--- src/rtl/modulator_pwm_pkg.sv ---
// Shared definitions for the PWM modulator: FSM state encodings and the
// saturation limit of the optional period counter.
// Latency: n/a (types and constants only). Backpressure: n/a.
package modulator_pwm_pkg;

  typedef enum logic [1:0] {
    STOP   = 2'd0,
    START  = 2'd1,
    RUN    = 2'd2,
    KONIEC = 2'd3
  } stan_t;

  localparam logic [7:0] OKRESY_MAX = 8'd255;

  // The waveform is driven in RUN and while the last period drains in KONIEC.
  function automatic logic czy_aktywny(input stan_t s);
    return (s == RUN) || (s == KONIEC);
  endfunction

endpackage

--- src/rtl/modulator_pwm_wykrywacz_okresu.sv ---
// Period-start detector for any consumer of a modulo-N counter.
// Latency: combinational wrap from licz; prev_licz registered every clock.
// Backpressure: none.
// Ports: clk, res (async active-low), licz (counter value), wrap (period start).
module wykrywacz_okresu #(
  parameter int WIDTH = 4
) (
  input  logic             clk,
  input  logic             res,
  input  logic [WIDTH-1:0] licz,
  output logic             wrap
);

  logic [WIDTH-1:0] prev_licz;

  always_ff @(posedge clk or negedge res) begin
    if (!res) begin
      prev_licz <= '0;
    end else begin
      prev_licz <= licz;
    end
  end

  // A counter held at zero gives a single wrap; an upstream reset mid-period
  // looks like a wrap too, which restarts the period cleanly.
  assign wrap = (licz == '0) && (prev_licz != '0);

endmodule

--- src/rtl/modulator_pwm.sv ---
// PWM generator slaved to an external modulo-MODULUS counter, with
// double-buffered duty applied at period start and graceful start/stop.
// Latency: 1 clock from licz to pwm. Backpressure: none (duty writes always accepted).
// Ports: clk, res (async active-low), en (run request), licz (counter value),
//        wyp_wr/wyp (duty write), pwm, okres (period pulse), zajety (shadow
//        pending), aktywny (RUN/KONIEC). With MODULATOR_PWM_LICZNIK_OKRESOW_EN
//        defined, okresy counts okres pulses (saturating, cleared in STOP).
module modulator_pwm
  import modulator_pwm_pkg::*;
#(
  parameter int MODULUS = 12,
  parameter int WIDTH   = 4
) (
  input  logic             clk,
  input  logic             res,
  input  logic             en,
  input  logic [WIDTH-1:0] licz,
  input  logic             wyp_wr,
  input  logic [WIDTH:0]   wyp,
  output logic             pwm,
  output logic             okres,
  output logic             zajety,
  output logic             aktywny
`ifdef MODULATOR_PWM_LICZNIK_OKRESOW_EN
  ,
  output logic [7:0]       okresy
`endif
);

  localparam logic [WIDTH:0] MOD_W = (WIDTH+1)'(MODULUS);

  stan_t          stan, stan_nast;
  logic           wrap;
  logic           biegnie_nast;
  logic [WIDTH:0] wyp_akt, wyp_cien, wyp_obc, wyp_nast;

  wykrywacz_okresu #(.WIDTH(WIDTH)) u_wykrywacz (
    .clk  (clk),
    .res  (res),
    .licz (licz),
    .wrap (wrap)
  );

  always_comb begin
    stan_nast = stan;
    case (stan)
      STOP:    if (en) stan_nast = START;
      START:   if (!en) stan_nast = STOP;
               else if (wrap) stan_nast = RUN;
      RUN:     if (!en) stan_nast = wrap ? STOP : KONIEC;
      KONIEC:  if (en) stan_nast = RUN;
               else if (wrap) stan_nast = STOP;
      default: stan_nast = STOP;
    endcase
  end

  assign wyp_obc      = (wyp > MOD_W) ? MOD_W : wyp;
  // The comparison for the first sample of a period must already use the
  // duty that is being applied at this wrap.
  assign wyp_nast     = wrap ? wyp_cien : wyp_akt;
  assign biegnie_nast = czy_aktywny(stan_nast);

  always_ff @(posedge clk or negedge res) begin
    if (!res) begin
      stan     <= STOP;
      wyp_akt  <= '0;
      wyp_cien <= '0;
      zajety   <= 1'b0;
      pwm      <= 1'b0;
      okres    <= 1'b0;
      aktywny  <= 1'b0;
    end else begin
      stan <= stan_nast;
      if (wrap) wyp_akt <= wyp_cien;
      // A write on the wrap cycle lands in the shadow only; the old shadow
      // is what gets applied, so the new value stays pending.
      if (wyp_wr) begin
        wyp_cien <= wyp_obc;
        zajety   <= 1'b1;
      end else if (wrap) begin
        zajety   <= 1'b0;
      end
      pwm     <= biegnie_nast && ({1'b0, licz} < wyp_nast);
      okres   <= wrap && biegnie_nast;
      aktywny <= biegnie_nast;
    end
  end

`ifdef MODULATOR_PWM_LICZNIK_OKRESOW_EN
  always_ff @(posedge clk or negedge res) begin
    if (!res) begin
      okresy <= '0;
    end else if (stan_nast == STOP) begin
      okresy <= '0;
    end else if (wrap && biegnie_nast && (okresy != OKRESY_MAX)) begin
      okresy <= okresy + 8'd1;
    end
  end
`endif

endmodule

--- config.mk ---
export PLATFORM = ihp-sg13g2
export DESIGN_NAME = modulator_pwm
export DESIGN_NICKNAME = d
export VERILOG_FILES = /design/src/rtl/modulator_pwm_pkg.sv /design/src/rtl/modulator_pwm_wykrywacz_okresu.sv /design/src/rtl/modulator_pwm.sv
export SDC_FILE = /design/constraint.sdc
export NUM_CORES = 1
export LEC_CHECK = 0
export CAP_MARGIN = 40
export CORE_AREA = 25 25 88 91
export DETAILED_ROUTE_END_ITERATION = 6
export DIE_AREA = 0 0 113 116
export DONT_BUFFER_PORTS = 1
export PLACE_DENSITY = 0.51
export SYNTH_ARGS = -nofsm -noshare
export SYNTH_HDL_FRONTEND = slang
export SYNTH_SLANG_ARGS = --single-unit
--- constraint.sdc ---
create_clock -name clk -period 1 [get_ports clk]
set_clock_uncertainty 0.2 [all_clocks]
set_input_delay 0.2 -clock clk [delete_from_list [all_inputs] [get_ports clk]]
set_output_delay 0.2 -clock clk [all_outputs]
set_load 0.02 [all_outputs]
==> flow_summary.json, run 1 <==
{
  "status": "complete, but fails checks",
  "violations": "negative hold slack, negative setup slack",
  "syn_area_sq_um": 1381,
  "dieArea_sq_um": 13110,
  "hold_buffers": 11,
  "grt_use_metal3_pct": 4.283,
  "place_hpwl_mm": 1.667,
  "drtIter0Drc": 16,
  "area_delta_synth_final_pct": 25.10,
  "worst_hold_path_type": "primary input to asynchronous set/reset pin",
  "diodes": 0,
  "synth_largest_area_cell": "dfrbpq_1",
  "finalCritPeriodShare_pct": 108.8,
  "critPathKind": "flip-flop to flip-flop",
  "path_max_fanout": 3,
  "worst_slack_ns": -0.08769,
  "cap_violations": 0,
  "vias": 541,
  "tns_ns": -0.4891,
  "fin_cells": 97,
  "rsz0062_at_grt": "true",
  "setup_viol": 8,
  "fin_nets": 110,
  "antenna_left": 0,
  "dr.pass1.iters": 2,
  "dieWidth_microns": 113,
  "p_leak_nw": 152.7,
  "gp_congestion": 0.4958,
  "wirelength_mm": 2.254,
  "ios": 17,
  "holdWs_ns": -0.09080,
  "grt_pass1_wl_mm": 3.600,
  "grt_max_degree": 19,
  "start_util_pct": 34.43,
  "synth_common_cells": "dfrbpq_1 (18), o21ai_1 (11), inv_1 (9)",
  "yosysTopAreaCellShare_pct": 63.87,
  "core_region_area_sq_um": 4010,
  "wl_per_cell_microns": 23.24,
  "io_buffers": 0,
  "top_usage_layer": "Metal2",
  "hold_violations": 18,
  "yosysMostFrequentCell": "dfrbpq_1",
  "dp.cells": 77,
  "cp-end-kind": "flip-flop",
  "syn_area_per_cell_sq_um": 18.91,
  "synth_seq_cells": 18,
  "clkSinkCount": 18,
  "ys_warn_count": 1,
  "synth_flop_cell": "dfrbpq_1",
  "numCtsBuffers": 5,
  "post-route-util_pct": 43.08,
  "rows": 17,
  "final_period_minus_worst_setup_slack_ns": 1.088,
  "worstMarginPinSlew_ns": 0.1805,
  "overflow": 0,
  "drc": 0,
  "synth_nets": 86,
  "cts_tree": "done",
  "crit_required_ns": 0.87,
  "muxShareOfSynthArea_pct": 0,
  "grt_usage_pct": 2.568,
  "peakVddDrop_mv": 4.673,
  "crit_arrival_ns": 0.95,
  "synth_xor_xnor_area_share_pct": 0,
  "tapCellCount": 0,
  "routed_via_density": 5.577,
  "drive_gt1_share_pct": 20.62,
  "fillers": 241,
  "reg2regPathDepth": 6,
  "slew_headroom_pct": 92.80,
  "synth_comb_area_leader": "simple AND/OR/NAND/NOR gates",
  "syn_inst": 73,
  "yosysUniqueCellTypes": 19,
  "drv_slew": 0,
  "r2r_slack_ns": -0.09,
  "grt_use_metal2_pct": 6.153,
  "cts-root-buf": "buf_2",
  "die_height_microns": 116,
  "grt_pass1_vias": 587,
  "antenna_found_initial": 0,
  "critPathLaunchType": "flip-flop",
  "h-tree-depth": 2,
  "use_metal4_pct": 0,
  "regToRegStartpoint": "u_wykrywacz.prev_licz[0]",
  "seq_area_frac_synth_pct": 63.87,
  "powerDensity_nw_per_um2": 875.6,
  "place_area_sq_um": 1424,
  "cts.path.max_buffers": 2,
  "clock_latency_ns": 0.18,
  "max_freq_mhz": 919.4,
  "cp-endpoint": "okres",
  "seq_area_sq_um": 881.8,
  "r2r_end": "okres",
  "synth_area_leaders": "dfrbpq_1 (64%), o21ai_1 (7.2%), inv_1 (3.5%), nand2_1 (3.2%), nor4_2 (3.2%)",
  "cp-startpoint": "u_wykrywacz.prev_licz[0]",
  "synthSimpleGateAreaFrac_pct": 16.16,
  "fin_area_sq_um": 1727,
  "clkTransAtPathRegs_ns": 0.05,
  "fanout_violations": 0,
  "synth-compound-area-share_pct": 15.24,
  "multi_input_comb_area_sq_um": 475.4
}
## layout by cell type, fill, tap and decap left out
cell type,instances
dfrbpq_1,18
inv_1,11
o21ai_1,11
dlygate4sd3_1,11
buf_2,7
nand2_1,4
buf_1,4
nand2b_1,3
a21o_1,3
nand3_1,3
nor4_2,2
nand2_2,2
a21oi_1,2
a22oi_1,2
nor3_2,2
a21oi_2,2
nor2b_2,1
nand2b_2,1
nor2_2,1
and2_1,1
nor2b_1,1
a221oi_1,1
or2_1,1
nor2_1,1
buf_8,1
buf_4,1
## routing by layer
metal | up-vias | share of wire [%] | wire length (microns)
Metal2 | 232 | 54 | 1223
Metal4 | 0 | 0.22 | 5
Metal5 | - | 0 | 0
Metal1 | 307 | - | -
Metal3 | 2 | 45 | 1025
## worst max-delay path, stage by stage (launching register included)
cell and delay [ns]:
dfrbpq_1 0.18, nor4_2 0.18, nor2b_2 0.08, buf_4 0.09, a21o_1 0.10, o21ai_1 0.08, nor2_1 0.06
## logic make-up (layout without fill, tap and decap cells)
family / Yosys count / count (layout)
flops: 18 / 18
simple gates: 23 / 23
buf+inv: 11 / 35
compound gates: 21 / 21
## worst min-delay path by stage
stage                  from                        to  depth (start not counted)
finish                  res               wyp_cien[1]                          0
global route            res                    zajety                          0
CTS                     res                wyp_akt[2]                          0
detailed placement  licz[0]  u_wykrywacz.prev_licz[0]                          0
global placement    licz[0]  u_wykrywacz.prev_licz[0]                          0
floorplan           licz[0]  u_wykrywacz.prev_licz[0]                          0
## report_power, final
part           switching, mW  internal, mW
combinational         0.0712        0.0835
clock                  0.146         0.105
sequential            0.0384          1.07
## layout make-up
type,instances,share of cell area [%]
clock buffer,5,2.626
clock inverter,2,0.6303
inverter,9,2.836
multi-input combinational,44,27.52
sequential,18,51.05
timing repair buffer,19,15.34
## flip-flops by register name (all words and copies together) (netlist names)
register               count
wyp_akt                    5
u_wykrywacz.prev_licz      4
wyp_cien                   4
stan                       2
okres                      1
pwm                        1
zajety                     1
## per-stage QoR
stage	power (mW)	setup slack, ns
6_report	1.512	-0.08769
5_1_grt	1.571	-0.1555
4_1_cts	1.521	-0.1008
3_5_place_dp	1.234	-0.1630
3_3_place_gp	1.235	-0.1483
2_1_floorplan	1.202	-0.1260
## what timing repair did
action,CTS,global route
endpoints found under the hold margin,28,18
pin swaps,6,5
setup buffers,1,0
endpoints found under the setup margin,8,10
gates resized for setup,4,6
Power figures use the tool's default switching activity.
==> run 2: changes to the inputs <==
- HOLD_SLACK_MARGIN: unset -> 0.12
- SETUP_SLACK_MARGIN: unset -> 0.3
==> run 2 against run 1 <==
Compared with the run above:
- the run still ends with negative hold slack, negative setup slack unresolved
- register-to-register slack improved by 0.02 ns
- first-iteration DRC count up 100%
- non-clock buffer count shrank 9
- final cell count shrank 9.3%
- total power increased by 0.96%
- critical path depth unchanged
- combinational power decreased by 3%
- clock power rose by 4%
- wire length up 1.9%
- via count decreased by 1.1%
- critical path type unchanged
- critical endpoint is now pwm
==> flow_summary.json, run 2 (synthesis results as in run 1) <==
{
  "cts_tree": "done",
  "wl_per_cell_microns": 26.09,
  "worst_slack_ns": -0.06338,
  "drive_gt1_share_pct": 29.55,
  "critPathKind": "flip-flop to flip-flop",
  "clock_latency_ns": 0.19,
  "drc": 0,
  "cts-root-buf": "buf_2",
  "die_height_microns": 116,
  "drv_slew": 0,
  "critPathLaunchType": "flip-flop",
  "reg_top3": "wyp_akt (5), u_wykrywacz.prev_licz (4), wyp_cien (4)",
  "grt_max_degree": 19,
  "crit_required_ns": 0.87,
  "overflow": 0,
  "mostFrequentLayoutCells": "dfrbpq_1 (12), o21ai_1 (11), inv_1 (10)",
  "grt_pass1_wl_mm": 3.664,
  "fanout_violations": 0,
  "path_max_fanout": 6,
  "p_leak_nw": 158.6,
  "r2r_slack_ns": -0.06,
  "core_region_area_sq_um": 4010,
  "dr.pass1.iters": 3,
  "crit_chain": "nor4_2 -> buf_1 -> nor2b_2 -> a21o_1 -> o21ai_1 -> a21oi_1",
  "internal_power_mw": 1.264,
  "diodes": 0,
  "antenna_found_initial": 0,
  "crit_arrival_ns": 0.93,
  "grt_pass1_vias": 582,
  "pre_cts_ws_ns": -0.1559,
  "p_comb_share_pct": 9.8,
  "rows": 17,
  "clkSinkCount": 18,
  "fin_nets": 101,
  "swShare_pct": 17.22,
  "rsz0062_at_grt": "true",
  "final_period_minus_worst_setup_slack_ns": 1.063,
  "regMostFlops": "wyp_akt",
  "clkPwrFrac_pct": 17.1,
  "cap_violations": 0,
  "vias": 535,
  "fillers": 253,
  "dieArea_sq_um": 13110,
  "violations": "negative hold slack, negative setup slack",
  "max_freq_mhz": 940.4,
  "numCtsBuffers": 5,
  "grt_usage_pct": 2.732,
  "wirelength_mm": 2.296,
  "tapCellCount": 0,
  "peakVddDrop_mv": 4.641,
  "dieWidth_microns": 113,
  "setup_viol": 10,
  "hold_violations": 29,
  "h-tree-depth": 2,
  "antenna_left": 0,
  "cts.path.max_buffers": 2,
  "seqPwrFrac_pct": 73.1,
  "finalCritPeriodShare_pct": 106.3,
  "final_common_cell": "dfrbpq_1",
  "holdWs_ns": -0.1606,
  "ios": 17,
  "status": "complete, but fails checks",
  "worstMarginPinSlew_ns": 0.1579,
  "cpMaxStageDelayCell": "dfrbpq_1",
  "gp_congestion": 0.5009,
  "cp-end-kind": "flip-flop",
  "clkTransAtPathRegs_ns": 0.05,
  "drtIter0Drc": 32,
  "routed_via_density": 6.080,
  "worst_hold_path_type": "primary input to flip-flop",
  "cpPeakStageDelay_ns": 0.18,
  "io_buffers": 0,
  "slew_headroom_pct": 93.70,
  "powerDensity_nw_per_um2": 976.2,
  "area_delta_synth_final_pct": 13.27,
  "start_util_pct": 34.43,
  "p_switching_uw": 262.9,
  "largest_reg_flops": 5
}
## run 2: cell count changes in the layout (fill, tap and decap cells not counted), moves of 3 or more
cell	change
dfrbpq_1	-6
buf_1	+3
dfrbpq_2	+6
dlygate4sd3_1	-11
## run 2: critical path: cells and delay by family, from the launching register on
kind            cells  cell delay (ns)
buf+inv             1             0.11
simple gates        2             0.22
flops               1             0.18
compound gates      3             0.23
## run 2: worst paths after layout
path                                          start                  endpoint  depth (start not counted)
max                        u_wykrywacz.prev_licz[3]                       pwm                          6
max in group asynchronous                       res  u_wykrywacz.prev_licz[0]                          0
min in group asynchronous                       res                    zajety                          0
min reg2reg                              wyp_akt[0]                wyp_akt[0]                          2
max reg2reg                u_wykrywacz.prev_licz[3]                       pwm                          6
min                                         licz[0]  u_wykrywacz.prev_licz[0]                          0
## run 2: through the flow
| step | power [mW] | util (%) | area, sq um | instances | setup TNS, ns |
|---|---|---|---|---|---|
| floorplan | 1.210 | - | 1424 | 73 | -0.3677 |
| global placement | 1.235 | 35.61 | 1428 | 78 | -0.8592 |
| detailed placement | 1.237 | 35.61 | 1428 | 78 | -1.254 |
| CTS | 1.530 | 38.60 | 1548 | 88 | -0.3141 |
| global route | 1.584 | 39.00 | 1564 | 88 | -1.038 |
| finish | 1.527 | 39.00 | 1564 | 88 | -0.3685 |
## run 2: per-layer routing
layer	GRT usage, %	routed length (microns)	vias up	share of wire [%]
Metal1	-	-	290	-
Metal2	6.751	1231	245	54
Metal3	4.395	1065	0	46
Metal4	0	0	0	0
Metal5	0	0	-	0
## run 2: power by group through the flow
stage | clock network (mW) | logic [mW] | registers [mW]
after global placement | 0 | 0.113 | 1.12
final | 0.261 | 0.150 | 1.12
after global routing | 0.294 | 0.167 | 1.12
after CTS | 0.267 | 0.149 | 1.11
after detailed placement | 0 | 0.114 | 1.12
after floorplan | 0 | 0.0896 | 1.12
## run 2: final cells by class
| type | instances | area [sq um] | area share [%] |
|---|---|---|---|
| clock buffer | 5 | 45.36 | 2.900 |
| multi-input combinational | 44 | 471.7 | 30.16 |
| sequential | 18 | 892.7 | 57.08 |
| timing repair buffer | 10 | 92.53 | 5.916 |
| inverter | 9 | 50.80 | 3.248 |
| clock inverter | 2 | 10.89 | 0.6961 |
## run 2: what timing repair did
action,4_1_cts,5_1_grt
setup buffers,3,0
endpoints found under the hold margin,34,33
pin swaps,2,2
resized for setup,11,5
endpoints found under the setup margin,14,16
==> run 3: changes to the inputs <==
- PLACE_DENSITY: 0.51 -> 0.62
==> run 3 against run 2 <==
Compared with the run above:
- largest cell class unchanged
- highest routed layer is now Metal4
- utilization shrank 0.14 points
- wire length shrank 2.4%
- combinational power is essentially flat
- register-to-register slack is essentially flat
- final cell count shrank 1.1%
- non-clock buffer count shrank 1
- the run still ends with negative hold slack, negative setup slack unresolved
==> flow_summary.json, run 3 (synthesis results as in run 1) <==
{
  "setup_viol": 10,
  "rows": 17,
  "cts_tree": "done",
  "cts-root-buf": "buf_2",
  "fin_area_sq_um": 1559,
  "ios": 17,
  "place_area_sq_um": 1421,
  "die_height_microns": 116,
  "tapCellCount": 0,
  "cpLargestDelayFamily": "compound AO/OA/AOI/OAI gates",
  "reg_top3": "wyp_akt (5), u_wykrywacz.prev_licz (4), wyp_cien (4)",
  "worst_hold_path_type": "primary input to flip-flop",
  "wl_per_cell_microns": 25.75,
  "critPathKind": "flip-flop to flip-flop",
  "crit_arrival_ns": 0.92,
  "drv_slew": 0,
  "finalCritPeriodShare_pct": 105.3,
  "fin_cells": 87,
  "powerDensity_nw_per_um2": 974.5,
  "dieArea_sq_um": 13110,
  "post-route-util_pct": 38.87,
  "clkTransAtPathRegs_ns": 0.05,
  "cts.path.max_buffers": 2,
  "area_delta_synth_final_pct": 12.88,
  "status": "complete, but fails checks",
  "largest_reg_flops": 5,
  "dr.pass1.iters": 2,
  "overflow": 0,
  "io_buffers": 0,
  "critPathBufInv": 1,
  "clkSinkCount": 18,
  "fin_total_pwr_mw": 1.519,
  "core_region_area_sq_um": 4010,
  "gp_congestion": 0.5024,
  "fin_nets": 100,
  "h-tree-depth": 2,
  "drtIter0Drc": 32,
  "diodes": 0,
  "fanout_violations": 0,
  "holdWs_ns": -0.1553,
  "max_freq_mhz": 949.3,
  "hold_violations": 29,
  "grt_max_degree": 19,
  "peakVddDrop_mv": 3.573,
  "grt_pass1_vias": 535,
  "drc": 0,
  "cpMaxStageDelayCell": "dfrbpq_1",
  "dieWidth_microns": 113,
  "numCtsBuffers": 5,
  "cp-end-kind": "flip-flop",
  "cpPeakStageDelay_ns": 0.19,
  "final_common_cell": "dfrbpq_1",
  "antenna_found_initial": 0,
  "clock_latency_ns": 0.18,
  "dp.cells": 77,
  "slew_headroom_pct": 94.10,
  "vias": 526,
  "crit_chain": "nor4_2 -> buf_1 -> nor2b_2 -> a21o_1 -> o21ai_1 -> a21oi_1",
  "antenna_left": 0,
  "violations": "negative hold slack, negative setup slack",
  "grt_usage_pct": 2.536,
  "final_period_minus_worst_setup_slack_ns": 1.053,
  "grt_pass1_wl_mm": 3.441,
  "drive_gt1_share_pct": 25.29,
  "critPathLaunchType": "flip-flop",
  "mostFrequentLayoutCells": "dfrbpq_1 (14), inv_1 (11), o21ai_1 (11)",
  "worst_slack_ns": -0.05336,
  "rsz0062_at_grt": "true",
  "p_leak_nw": 159.4,
  "crit_required_ns": 0.87,
  "wirelength_mm": 2.240,
  "routed_via_density": 6.046,
  "tns_ns": -0.3442,
  "cap_violations": 0,
  "regMostFlops": "wyp_akt",
  "path_max_fanout": 5,
  "worstMarginPinSlew_ns": 0.1480,
  "start_util_pct": 34.43
}
==> run 3: layout make-up <==
class / instances / area, sq um
timing repair buffer: 9 / 101.6
inverter: 9 / 48.99
multi-input combinational: 44 / 462.7
sequential: 18 / 889.1
clock buffer: 5 / 45.36
clock inverter: 2 / 10.89
fill: 259 / 2451
==> run 3: final timing paths <==
check | startpoint | endpoint | slack (ns) | depth (start not counted)
max in group asynchronous | res | u_wykrywacz.prev_licz[0] | 0.66 | 0
worst max register to register | u_wykrywacz.prev_licz[0] | pwm | -0.05 | 6
worst min register to register | wyp_akt[0] | wyp_akt[0] | 0.09 | 2
worst min-delay path | licz[0] | u_wykrywacz.prev_licz[0] | -0.16 | 0
min in group asynchronous | res | wyp_cien[0] | -0.09 | 0
worst max-delay path | u_wykrywacz.prev_licz[0] | pwm | -0.05 | 6
==> run 3: repair_timing <==
action / CTS / global route
setup buffers: 1 / 2
resized for setup: 5 / 8
setup endpoints to repair: 14 / 14
pin swaps: 1 / 2
hold endpoints to repair: 34 / 33
==> run 3: routing by layer <==
metal | vias up | wire length, microns | track usage [%]
Metal2 | 234 | 1079 | 5.485
Metal1 | 288 | - | -
Metal5 | - | 0 | 0
Metal3 | 4 | 1153 | 4.703
Metal4 | 0 | 7 | 0
==> run 3: power by group <==
| part | switching [mW] | total, mW | internal, mW |
|---|---|---|---|
| sequential | 0.0409 | 1.11 | 1.07 |
| clock | 0.151 | 0.256 | 0.105 |
| combinational | 0.0652 | 0.149 | 0.0836 |
==> run 3: per-stage QoR <==
| step | hold slack [ns] | setup slack [ns] |
|---|---|---|
| 5_1_grt | -0.1815 | -0.1192 |
| 6_report | -0.1553 | -0.05336 |
| 3_5_place_dp | 0.03380 | -0.1183 |
| 4_1_cts | -0.1585 | -0.05737 |
| 2_1_floorplan | 0.03223 | -0.1246 |
| 3_3_place_gp | 0.03362 | -0.1197 |
